<file path="src/rtl/adder_tree_seq_pkg.sv">
// Shared types and width helpers for the time-multiplexed 4-operand adder tree.
package adder_tree_seq_pkg;

  localparam int DEF_A_W = 4;
  localparam int DEF_C_W = 8;

  typedef enum logic [2:0] {
    IDLE,
    S_AB,
    S_CD,
    S_TOT,
    S_OUT
  } state_e;

  // Width of an unsigned sum of two w-bit values.
  function automatic int sum_w(input int w);
    return w + 1;
  endfunction

endpackage

</file>
<file path="src/rtl/adder_tree_seq_shared_adder.sv">
// Combinational W-bit adder; callers zero-extend operands so no carry is lost.
module shared_adder #(
  parameter int W = 10
) (
  input  logic [W-1:0] x_i,
  input  logic [W-1:0] y_i,
  output logic [W-1:0] s_o
);

  assign s_o = x_i + y_i;

endmodule

</file>
<file path="src/rtl/adder_tree_seq.sv">
// Sequencer running a+b, c+d and their total through one shared adder.
// Optional statistics outputs are enabled by defining ADDER_TREE_SEQ_STATS_EN.
module adder_tree_seq
  import adder_tree_seq_pkg::*;
#(
  parameter int A_W = DEF_A_W,
  parameter int C_W = DEF_C_W
) (
  input  logic           clk,
  input  logic           rst_n,
  input  logic           in_valid,
  output logic           in_ready,
  input  logic [A_W-1:0] a,
  input  logic [A_W-1:0] b,
  input  logic [C_W-1:0] c,
  input  logic [C_W-1:0] d,
  output logic           out_valid,
  input  logic           out_ready,
  output logic [A_W:0]   sum1,
  output logic [C_W:0]   sum2,
  output logic [C_W+1:0] sum3,
`ifdef ADDER_TREE_SEQ_STATS_EN
  output logic [15:0]    op_count,
  output logic [C_W+1:0] max_sum3,
`endif
  output logic           busy
);

  localparam int S1_W  = sum_w(A_W);
  localparam int S2_W  = sum_w(C_W);
  localparam int S3_W  = sum_w(S2_W);
  localparam int ADD_W = C_W + 2;

  state_e          state_q, state_d;
  logic [A_W-1:0]  a_q, a_d, b_q, b_d;
  logic [C_W-1:0]  c_q, c_d, d_q, d_d;
  logic [S1_W-1:0] sum1_q, sum1_d;
  logic [S2_W-1:0] sum2_q, sum2_d;
  logic [S3_W-1:0] sum3_q, sum3_d;
  logic            out_valid_q, out_valid_d;

  logic [ADD_W-1:0] add_x, add_y, add_s;
  logic             accept, out_hs;

  assign in_ready = (state_q == IDLE) || (state_q == S_OUT && out_ready);
  assign accept   = in_valid && in_ready;
  assign out_hs   = out_valid_q && out_ready;

  // Operand select for the single adder; sum1 <= C_W+1 bits so every step fits ADD_W.
  always_comb begin
    add_x = '0;
    add_y = '0;
    case (state_q)
      S_AB:  begin add_x = ADD_W'(a_q);    add_y = ADD_W'(b_q);    end
      S_CD:  begin add_x = ADD_W'(c_q);    add_y = ADD_W'(d_q);    end
      S_TOT: begin add_x = ADD_W'(sum1_q); add_y = ADD_W'(sum2_q); end
      default: ;
    endcase
  end

  shared_adder #(.W(ADD_W)) u_add (
    .x_i (add_x),
    .y_i (add_y),
    .s_o (add_s)
  );

  always_comb begin
    state_d     = state_q;
    a_d         = a_q;
    b_d         = b_q;
    c_d         = c_q;
    d_d         = d_q;
    sum1_d      = sum1_q;
    sum2_d      = sum2_q;
    sum3_d      = sum3_q;
    out_valid_d = out_valid_q;
    if (accept) begin
      a_d = a;
      b_d = b;
      c_d = c;
      d_d = d;
    end
    case (state_q)
      IDLE:  if (accept) state_d = S_AB;
      S_AB:  begin sum1_d = add_s[S1_W-1:0]; state_d = S_CD;  end
      S_CD:  begin sum2_d = add_s[S2_W-1:0]; state_d = S_TOT; end
      S_TOT: begin
        sum3_d      = add_s[S3_W-1:0];
        out_valid_d = 1'b1;
        state_d     = S_OUT;
      end
      S_OUT: if (out_ready) begin
        out_valid_d = 1'b0;
        state_d     = in_valid ? S_AB : IDLE;
      end
      default: state_d = IDLE;
    endcase
  end

  always_ff @(posedge clk or negedge rst_n) begin
    if (!rst_n) begin
      state_q     <= IDLE;
      a_q         <= '0;
      b_q         <= '0;
      c_q         <= '0;
      d_q         <= '0;
      sum1_q      <= '0;
      sum2_q      <= '0;
      sum3_q      <= '0;
      out_valid_q <= 1'b0;
    end else begin
      state_q     <= state_d;
      a_q         <= a_d;
      b_q         <= b_d;
      c_q         <= c_d;
      d_q         <= d_d;
      sum1_q      <= sum1_d;
      sum2_q      <= sum2_d;
      sum3_q      <= sum3_d;
      out_valid_q <= out_valid_d;
    end
  end

  assign sum1      = sum1_q;
  assign sum2      = sum2_q;
  assign sum3      = sum3_q;
  assign out_valid = out_valid_q;
  assign busy      = (state_q != IDLE);

`ifdef ADDER_TREE_SEQ_STATS_EN
  logic [15:0]     op_count_q, op_count_d;
  logic [S3_W-1:0] max_sum3_q, max_sum3_d;

  always_comb begin
    op_count_d = op_count_q;
    max_sum3_d = max_sum3_q;
    if (out_hs) begin
      op_count_d = op_count_q + 16'd1;
      if (sum3_q > max_sum3_q) max_sum3_d = sum3_q;
    end
  end

  always_ff @(posedge clk or negedge rst_n) begin
    if (!rst_n) begin
      op_count_q <= '0;
      max_sum3_q <= '0;
    end else begin
      op_count_q <= op_count_d;
      max_sum3_q <= max_sum3_d;
    end
  end

  assign op_count = op_count_q;
  assign max_sum3 = max_sum3_q;
`else
  logic unused_hs;
  assign unused_hs = out_hs;
`endif

endmodule
</file>
<file path="config.mk">
export PLATFORM = asap7
export DESIGN_NAME = adder_tree_seq
export DESIGN_NICKNAME = d
export VERILOG_FILES = /design/src/rtl/adder_tree_seq_pkg.sv /design/src/rtl/adder_tree_seq_shared_adder.sv /design/src/rtl/adder_tree_seq.sv
export SDC_FILE = /design/constraint.sdc
export NUM_CORES = 1
export LEC_CHECK = 0
export BUFFER_PORTS_ARGS = -buffer_cell BUFx2_ASAP7_75t_R
export CAP_MARGIN = 10
export CORE_UTILIZATION = 28
export CORNER = BC
export DETAILED_ROUTE_END_ITERATION = 12
export PLACE_DENSITY_LB_ADDON = 0.1
export SYNTH_ARGS = -nofsm -noshare
export SYNTH_HDL_FRONTEND = slang
export SYNTH_SLANG_ARGS = --single-unit
</file>
<file path="constraint.sdc">
# times in ps, capacitances in fF
create_clock -name clk -period 460 [get_ports clk]
set_clock_uncertainty 15 [all_clocks]
set_input_delay 23 -clock clk [delete_from_list [all_inputs] [get_ports clk]]
set_output_delay 23 -clock clk [all_outputs]
set_load 0.5 [all_outputs]
</file>
==> flow_metrics.env, run 1 <==
export IMPL_outcome="finished clean"
export IMPL_min_period_ps=377
export IMPL_root_buffer="BUFx4"
export IMPL_max_freq_mhz=2650
export IMPL_syn_inst=325
export IMPL_critical_path_endpoint="sum2[7]$_DFFE_PN0P_"
export IMPL_yosysUniqueCellTypes=39
export IMPL_hp_class="input port to asynchronous set/reset pin"
export IMPL_holdWs_ps=5.91
export IMPL_yosysSeqAreaShare_pct=43.5
export IMPL_crit_path_start="state_q[1]$_DFFE_PN0P_"
export IMPL_cp_arrival_ps=394
export IMPL_dieArea_um2=217
export IMPL_tns_ps=0
export IMPL_peakVddDrop_mv=3.03
export IMPL_drc=0
export IMPL_stdcell_area_um2=59.0
export IMPL_yosysTopAreaCellShare_pct=43.5
export IMPL_multi_input_area_um2=22.1
export IMPL_crit_slowest_cell="DFFASRHQNx1"
export IMPL_syn_to_final_growth_pct=30.2
export IMPL_required_ps=477
export IMPL_ys_ff_latch=52
export IMPL_synth_top_cell_by_area="DFFASRHQNx1"
export IMPL_reg2reg_depth=11
export IMPL_slowest_delay_ps=80
export IMPL_postCtsResizedCells=0
export IMPL_dr_wl_m3_um=463
export IMPL_grt_overflow=0
export IMPL_grt_usage_pct=6.05
export IMPL_grt_max_degree=53
export IMPL_drt_iter0_markers=71
export IMPL_post_synth_main_area_contributors="DFFASRHQNx1 43%, AO21x1 7.1%, NAND2x1 6.6%"
export IMPL_routed_via_density=5.75
export IMPL_seq_area_um2=19.7
export IMPL_cts_tree="built"
export IMPL_async_flop_share_pct=100
export IMPL_layout_nets=525
export IMPL_die_y_um=14.7
export IMPL_synth_area_per_cell_um2=0.140
export IMPL_gp_congestion=0.539
export IMPL_routedLengthm2_um=456
export IMPL_place_area_um2=52.4
export IMPL_clock_sinks=52
export IMPL_fp_dieW_um=14.7
export IMPL_vias=3380
export IMPL_setup_viol=0
export IMPL_worst_pin_slew_ps=175
export IMPL_core_area_um2=158
export IMPL_numCtsBuffers=5
export IMPL_synthesis_area_um2=45.3
export IMPL_io_pins=55
export IMPL_wire_per_inst_um=1.72
export IMPL_synthTopCellsByCount="52 x DFFASRHQNx1, 37 x AO21x1, 34 x INVx1, 34 x NAND2x1, 29 x NOR2x1"
export IMPL_path_max_fanout=14
export IMPL_io_buffers=54
export IMPL_path_clk_slew_ps=23
export IMPL_maxSlewHeadroom_pct=45.4
export IMPL_crit_path_end_kind="register"
export IMPL_p_per_area_nw_per_um2=21300
export IMPL_drive_gt1_share_pct=42.3
export IMPL_grt_pass1_vias=3275
export IMPL_dp_hpwl_um=731
export IMPL_path_cells="INVx2 -> OA211x2 -> OA21x2 -> NAND2x1 -> FAx1 -> FAx1 -> INVx1 -> OA211x2 -> OR4x2 -> AND2x4 -> AOI221x1"
export IMPL_htree_levels=2
export IMPL_hold_viol=0
export IMPL_rr_endpoint="sum2[7]$_DFFE_PN0P_"
export IMPL_cts_buffer_depth=2
export IMPL_fin_crit_sh_pct=81.9
export IMPL_r2r_start="state_q[1]$_DFFE_PN0P_"
export IMPL_fillers=869
export IMPL_insertion_delay_ps=46
export IMPL_synth_ff_type="DFFASRHQNx1"
export IMPL_start_util_pct=28.8
export IMPL_rsz0062_at_grt="false"
export IMPL_num_rows=46
export IMPL_path_class="register to register"
export IMPL_wl_m4_um=56
export IMPL_yosysMostFrequentCell="DFFASRHQNx1"
export IMPL_r2r_setup_slack_ps=83
export IMPL_power_leakage_nw=29.0
export IMPL_drt_pass1_iterations=3
export IMPL_grt_pass1_wl_mm=1.63
export IMPL_wirelength_mm=1.01
export IMPL_ant_nets=0
export IMPL_yosysWarnings=1
export IMPL_cp_start_kind="register"
export IMPL_n_antenna_cell=0
export IMPL_slew_viol_final=0
export IMPL_drv_cap=0
## through the flow
stage	setup WS [ps]	util [%]	std cells	power, mW
floorplan	115	-	376	1.01
global placement	94.1	33.3	502	1.10
detailed placement	89.1	33.3	502	1.10
CTS	86.5	37.5	588	1.27
global route	74.4	37.5	588	1.31
finish	83.1	37.5	588	1.26
## cells in the final DEF, fill, tap and decap left out, types with 2 or more instances in the layout
cell type	netlist	layout
AOI211x1	3	3
AND2x4	3	3
OA211x2	5	5
BUFx4	0	5
AND3x1	11	11
NAND3x1	3	3
AO32x1	3	3
OA21x2	24	24
AOI221x1	2	2
BUFx2	12	132
INVx1	34	34
MAJx2	3	3
DFFASRHQNx1	52	52
AOI21x1	7	7
OR2x2	3	3
NOR2x1	29	29
OR3x1	9	9
FAx1	2	2
TIEHIx1	1	52
AOI22x1	2	2
AO33x2	3	3
AO21x1	37	37
NAND2x1	34	34
XNOR2x2	5	5
AND2x2	16	16
## worst min-delay path by stage
stage                      from            endpoint  slack, ps  cells after the start
after detailed placement   d[7]  d_q[7]$_DFFE_PN0P_         23                      2
final                     rst_n  a_q[0]$_DFFE_PN0P_          6                      2
after global routing       a[1]  a_q[1]$_DFFE_PN0P_          5                      5
after global placement     d[6]  d_q[6]$_DFFE_PN0P_         23                      2
after CTS                  d[1]  d_q[1]$_DFFE_PN0P_          6                      5
after floorplan           rst_n  a_q[0]$_DFFE_PN0P_         -9                      0
## logic make-up (layout without fill, tap and decap cells)
| group | Yosys count | in the layout | share of synthesized area (%) |
|---|---|---|---|
| other | 1 | 52 | 0.0965 |
| AND/OR/NAND/NOR | 113 | 113 | 23.0 |
| XOR/XNOR | 7 | 7 | 2.51 |
| flip-flops | 52 | 52 | 43.5 |
| buffers and inverters | 57 | 177 | 7.78 |
| adder cells (fa/ha/maj) | 5 | 5 | 1.77 |
| AO/OA/AOI/OAI | 90 | 90 | 21.4 |
## power by group
part / total (mW) / leakage [nW] / switching, mW / internal (mW)
Clock: 0.103 / 0.723 / 0.0594 / 0.0436
Combinational: 0.768 / 22.2 / 0.366 / 0.403
Sequential: 0.387 / 6.06 / 0.0906 / 0.296
Total: 1.26 / 29.0 / 0.516 / 0.742
## state kept, by name, summed over array words and instances, names as in the netlist
signal,count
d_q,8
sum2,9
a_q,4
sum1,5
b_q,4
state_q,3
out_valid,1
c_q,8
sum3,10
## layout make-up
| class | instances | area share [%] |
|---|---|---|
| sequential | 52 | 33.4 |
| tap | 92 | 4.54 |
| clock buffer | 6 | 1.26 |
| multi-input combinational | 215 | 37.4 |
| tie | 52 | 3.85 |
| inverter | 36 | 2.86 |
| timing repair buffer | 133 | 16.4 |
| clock inverter | 2 | 0.272 |
## critical path: cells and delay by family (launching register included)
| kind | cells | cell delay (ps) |
|---|---|---|
| adder cells (fa/ha/maj) | 2 | 52 |
| AO/OA/AOI/OAI | 4 | 99 |
| flip-flops | 1 | 80 |
| buffers and inverters | 2 | 45 |
| AND/OR/NAND/NOR | 3 | 67 |
## timing repair
item,4_1_cts,5_1_grt
hold buffers,78,0
setup buffers,0,0
hold endpoints to repair,35,0
## per-layer routing
metal | up-vias | GRT usage, % | part of all wire, %
M1 | 1354 | - | -
M2 | 1893 | 14.5 | 45
M3 | 101 | 11.3 | 46
M4 | 32 | 2.04 | 5.5
M5 | 0 | 1.87 | 3.4
M6 | 0 | 0 | 0
M7 | - | 0 | 0
Note: power is estimated with default switching activity, not from simulation.
==> inputs of run 2 (changes only) <==
- clock period: 460 -> 320 ps (I/O delays scaled with it)
==> run 2 against run 1 <==
- the run now ends with hold timing unresolved
- critical path depth rose by 2
- flip-flop and latch count stayed put
- non-clock buffer count is 43 higher
- wire length rose by 2.8%
- register-to-register slack worse by 73 ps
- setup slack worse by 73 ps
- combinational power is 56% higher
- final cell count grew 7.3%
- critical path type unchanged
- critical endpoint is now sum3[7]$_DFFE_PN0P_
- largest power group unchanged
- highest routed layer unchanged
==> flow_metrics.env, run 2 (same netlist as run 1, synthesis figures left out) <==
export IMPL_grt_pass1_wl_mm=1.68
export IMPL_drt_pass1_iterations=4
export IMPL_max_freq_mhz=3220
export IMPL_layoutNonFillerInstCount=631
export IMPL_hold_viol=4
export IMPL_reg2reg_depth=13
export IMPL_power_leakage_nw=31.7
export IMPL_grt_max_degree=53
export IMPL_vias=3603
export IMPL_io_pins=55
export IMPL_critPathBufInv=3
export IMPL_setup_ws_ps=9.87
export IMPL_wl_m4_um=58
export IMPL_cp_top_family="compound AO/OA/AOI/OAI gates"
export IMPL_dr_wl_m3_um=486
export IMPL_fillers=858
export IMPL_htree_levels=2
export IMPL_core_area_um2=158
export IMPL_postLayoutCoreUtil_pct=39.6
export IMPL_die_y_um=14.7
export IMPL_peakVddDrop_mv=5.33
export IMPL_wirelength_mm=1.04
export IMPL_cp_start_kind="register"
export IMPL_rr_endpoint="sum3[7]$_DFFE_PN0P_"
export IMPL_clock_sinks=52
export IMPL_numCtsBuffers=5
export IMPL_fp_dieW_um=14.7
export IMPL_cts_buffer_depth=2
export IMPL_io_buffers=54
export IMPL_drv_cap=0
export IMPL_crit_slowest_cell="DFFASRHQNx1"
export IMPL_outcome="finished with violations"
export IMPL_r2r_start="state_q[1]$_DFFE_PN0P_"
export IMPL_insertion_delay_ps=46
export IMPL_num_rows=46
export IMPL_place_area_um2=53.8
export IMPL_grt_pass1_vias=3442
export IMPL_grt_overflow=0
export IMPL_cp_arrival_ps=335
export IMPL_grt_usage_pct=6.18
export IMPL_routed_via_density=5.71
export IMPL_total_power_mw=1.87
export IMPL_largest_reg_flops=10
export IMPL_drt_iter0_markers=63
export IMPL_post_place_ws_ps=4.53
export IMPL_required_ps=345
export IMPL_ant_nets=0
export IMPL_syn_to_final_growth_pct=37.8
export IMPL_min_period_ps=310
export IMPL_drive_gt1_share_pct=46.9
export IMPL_gp_congestion=0.521
export IMPL_slew_viol_final=0
export IMPL_dp_hpwl_um=743
export IMPL_fin_crit_sh_pct=96.9
export IMPL_layout_common_cells="159 x BUFx2, 52 x DFFASRHQNx1, 52 x TIEHIx1, 37 x AO21x1"
export IMPL_r2r_setup_slack_ps=10
export IMPL_layout_nets=568
export IMPL_tns_ps=0
export IMPL_holdWs_ps=-2.02
export IMPL_n_antenna_cell=0
export IMPL_path_cells="BUFx3 -> NAND2x1 -> OA211x2 -> OA21x2 -> NAND2x1 -> FAx1 -> FAx1 -> INVx1 -> OA211x2 -> OR4x2 -> BUFx3 -> AOI21x1 -> AOI221x1"
export IMPL_post_place_cells=515
export IMPL_p_per_area_nw_per_um2=29900
export IMPL_drc=0
export IMPL_worst_pin_slew_ps=172
export IMPL_wire_per_inst_um=1.65
export IMPL_stdcell_area_um2=62.5
export IMPL_maxSlewHeadroom_pct=46.3
export IMPL_layout_commonest_cell="BUFx2"
export IMPL_rsz0062_at_grt="false"
export IMPL_root_buffer="BUFx4"
export IMPL_start_util_pct=28.8
export IMPL_cp_depth=13
export IMPL_hp_class="input port to asynchronous set/reset pin"
export IMPL_dieArea_um2=217
export IMPL_cts_tree="built"
export IMPL_crit_path_end_kind="register"
export IMPL_slowest_delay_ps=51
export IMPL_path_class="register to register"
export IMPL_path_clk_slew_ps=23
export IMPL_violations="hold timing"
export IMPL_path_max_fanout=5
export IMPL_routedLengthm2_um=460
export IMPL_setup_viol=0
## run 2: power breakdown
part           total [mW]  internal [mW]  leakage, nW  switching [mW]
Combinational        1.20          0.636         25.1           0.568
Sequential          0.532          0.425         6.06           0.106
Clock               0.133         0.0446        0.593          0.0885
## run 2: worst max path at each step
stage                                       from                   to  slack [ps]
after floorplan           state_q[1]$_DFFE_PN0P_  sum3[7]$_DFFE_PN0P_          -4
after global placement    state_q[1]$_DFFE_PN0P_  sum3[7]$_DFFE_PN0P_           6
after detailed placement  state_q[1]$_DFFE_PN0P_  sum3[7]$_DFFE_PN0P_           5
after CTS                 state_q[1]$_DFFE_PN0P_  sum3[7]$_DFFE_PN0P_         0.5
after global routing      state_q[1]$_DFFE_PN0P_  sum3[7]$_DFFE_PN0P_         0.3
final                     state_q[1]$_DFFE_PN0P_  sum3[7]$_DFFE_PN0P_          10
## run 2: per-layer routing
layer  GRT usage, %  vias up  share of wire [%]
M7                0        -                  0
M6                0        0                  0
M5             1.91        0                3.3
M4             2.00       32                5.6
M3             12.0      132                 47
M2             14.3     2000                 44
M1                -     1439                  -
## run 2: area by class of cell
class                           count  area [um^2]  share of cell area, %
Clock buffer                        5        0.510                  0.817
Sequential cell                    52         19.7                   31.5
Timing Repair Buffer              176         13.2                   21.2
Multi-Input combinational cell    215         22.1                   35.4
Inverter                           36         1.69                   2.71
Tap cell                           92         2.68                   4.29
Tie cell                           52         2.27                   3.64
Clock inverter                      3        0.277                  0.443
## run 2: timing repair
item / CTS / global route
setup buffers: 0 / 3
hold buffers: 104 / 1
endpoints found under the hold margin: 79 / 1
endpoints found under the setup margin: 0 / 4
resized for setup: 0 / 1
==> inputs of run 3 (changes only) <==
- CTS_BUF_LIST: not set -> BUFx8_ASAP7_75t_R BUFx16f_ASAP7_75t_R
==> run 3 against run 2 <==
- the run now ends clean
- via count is 3.0% lower
- worst hold slack better by 7.9 ps
- sequential power hardly changed
- fmax hardly changed
- combinational power hardly changed
- register-to-register slack hardly changed
- final cell count is 4.4% lower
- wire length is 2.5% lower
- largest cell class unchanged
==> flow_metrics.env, run 3 (same netlist as run 1, synthesis figures left out) <==
export IMPL_power_leakage_nw=30.9
export IMPL_insertion_delay_ps=39
export IMPL_ant_nets=0
export IMPL_place_area_um2=53.8
export IMPL_peakVddDrop_mv=5.35
export IMPL_rsz0062_at_grt="false"
export IMPL_outcome="finished clean"
export IMPL_drt_iter0_markers=77
export IMPL_syn_to_final_growth_pct=34.1
export IMPL_drv_cap=0
export IMPL_tns_ps=0
export IMPL_cp_start_kind="register"
export IMPL_vias=3495
export IMPL_clock_sinks=52
export IMPL_layoutNonFillerInstCount=603
export IMPL_hold_viol=0
export IMPL_cts_buffer_depth=2
export IMPL_layout_nets=540
export IMPL_setup_viol=0
export IMPL_numCtsBuffers=5
export IMPL_m2_usage_pct=14.1
export IMPL_fin_crit_sh_pct=97.0
export IMPL_grt_overflow=0
export IMPL_holdWs_ps=5.87
export IMPL_wire_per_inst_um=1.68
export IMPL_routed_via_density=5.80
export IMPL_p_per_area_nw_per_um2=31200
export IMPL_grt_m4_usage_pct=1.67
export IMPL_layout_commonest_cell="BUFx2"
export IMPL_cp_arrival_ps=326
export IMPL_multi_input_area_um2=22.1
export IMPL_grt_pass1_vias=3346
export IMPL_num_rows=46
export IMPL_hp_class="input port to asynchronous set/reset pin"
export IMPL_cts_tree="built"
export IMPL_post_place_cells=515
export IMPL_path_class="register to register"
export IMPL_largest_reg_flops=10
export IMPL_total_power_mw=1.90
export IMPL_grt_max_degree=53
export IMPL_core_area_um2=158
export IMPL_worst_pin_slew_ps=171
export IMPL_maxSlewHeadroom_pct=46.4
export IMPL_drt_pass1_iterations=3
export IMPL_fp_dieW_um=14.7
export IMPL_min_period_ps=310
export IMPL_path_max_fanout=5
export IMPL_required_ps=336
export IMPL_stdcell_area_um2=60.8
export IMPL_use_m3_pct=11.4
export IMPL_start_util_pct=28.8
export IMPL_wirelength_mm=1.01
export IMPL_drc=0
export IMPL_top_usage_layer="M2"
export IMPL_fillers=859
export IMPL_grt_usage_pct=6.01
export IMPL_crit_path_end_kind="register"
export IMPL_root_buffer="BUFx8"
export IMPL_grt_pass1_wl_mm=1.63
export IMPL_gp_congestion=0.521
export IMPL_drive_gt1_share_pct=44.0
export IMPL_die_y_um=14.7
export IMPL_io_buffers=54
export IMPL_max_freq_mhz=3220
export IMPL_layout_common_cells="131 x BUFx2, 52 x DFFASRHQNx1, 52 x TIEHIx1, 37 x AO21x1"
export IMPL_dp_hpwl_um=743
export IMPL_slew_viol_final=0
export IMPL_n_antenna_cell=0
export IMPL_io_pins=55
export IMPL_seq_area_um2=19.7
export IMPL_dieArea_um2=217
export IMPL_path_clk_slew_ps=15
export IMPL_htree_levels=2
[run 3: through the flow]
stage | setup slack (ps) | utilization, %
final | 9.68 | 38.6
after global routing | 0.674 | 38.6
after CTS | 1.87 | 38.4
after detailed placement | 4.53 | 34.1
after global placement | 5.92 | 34.1
after floorplan | -3.53 | -
[run 3: cell type report]
cell class / instances / share of cell area [%]
flip-flops and latches: 52 / 32.4
repair buffers: 148 / 18.4
tie cells: 52 / 3.74
clock buffers: 5 / 1.44
multi-input cells: 215 / 36.4
inverters: 36 / 2.78
well taps: 92 / 4.41
clock inverters: 3 / 0.456
[run 3: worst max-delay path: stages, from the launching register on]
cell and delay (ps):
DFFASRHQNx1 49, BUFx3 20, NAND2x1 6, OA211x2 25, OA21x2 19, NAND2x1 11
FAx1 21, FAx1 27, INVx1 8, OA211x2 29, OR4x2 35, BUFx3 16
AOI21x1 9, AOI221x1 11
[run 3: report_power, final]
group          internal, mW  total (mW)  switching, mW
clock                0.0776       0.169         0.0915
combinational         0.628        1.19          0.565
sequential            0.427       0.534          0.106
[run 3: routing by layer]
| metal | part of all wire [%] | routed length (um) |
|---|---|---|
| M3 | 46 | 461 |
| M5 | 3.9 | 40 |
| M7 | 0 | 0 |
| M2 | 45 | 457 |
| M4 | 5.3 | 54 |
| M6 | 0 | 0 |
[run 3: timing repair]
item	4_1_cts	5_1_grt
hold buffers	77	0
resized for setup	0	1
endpoints found under the hold margin	34	0
setup buffers	0	3
endpoints found under the setup margin	0	4
[run 3: final timing paths]
| check | startpoint | end | slack (ps) | cells after the start |
|---|---|---|---|---|
| max | state_q[1]$_DFFE_PN0P_ | sum3[7]$_DFFE_PN0P_ | 10 | 13 |
| min reg2reg | sum3[8]$_DFFE_PN0P_ | sum3[8]$_DFFE_PN0P_ | 29 | 1 |
| max in group asynchronous | rst_n | sum2[6]$_DFFE_PN0P_ | 250 | 2 |
| max reg2reg | state_q[1]$_DFFE_PN0P_ | sum3[7]$_DFFE_PN0P_ | 10 | 13 |
| min | rst_n | a_q[0]$_DFFE_PN0P_ | 6 | 2 |
| min in group clk | in_valid | state_q[0]$_DFFE_PN0P_ | 7 | 4 |
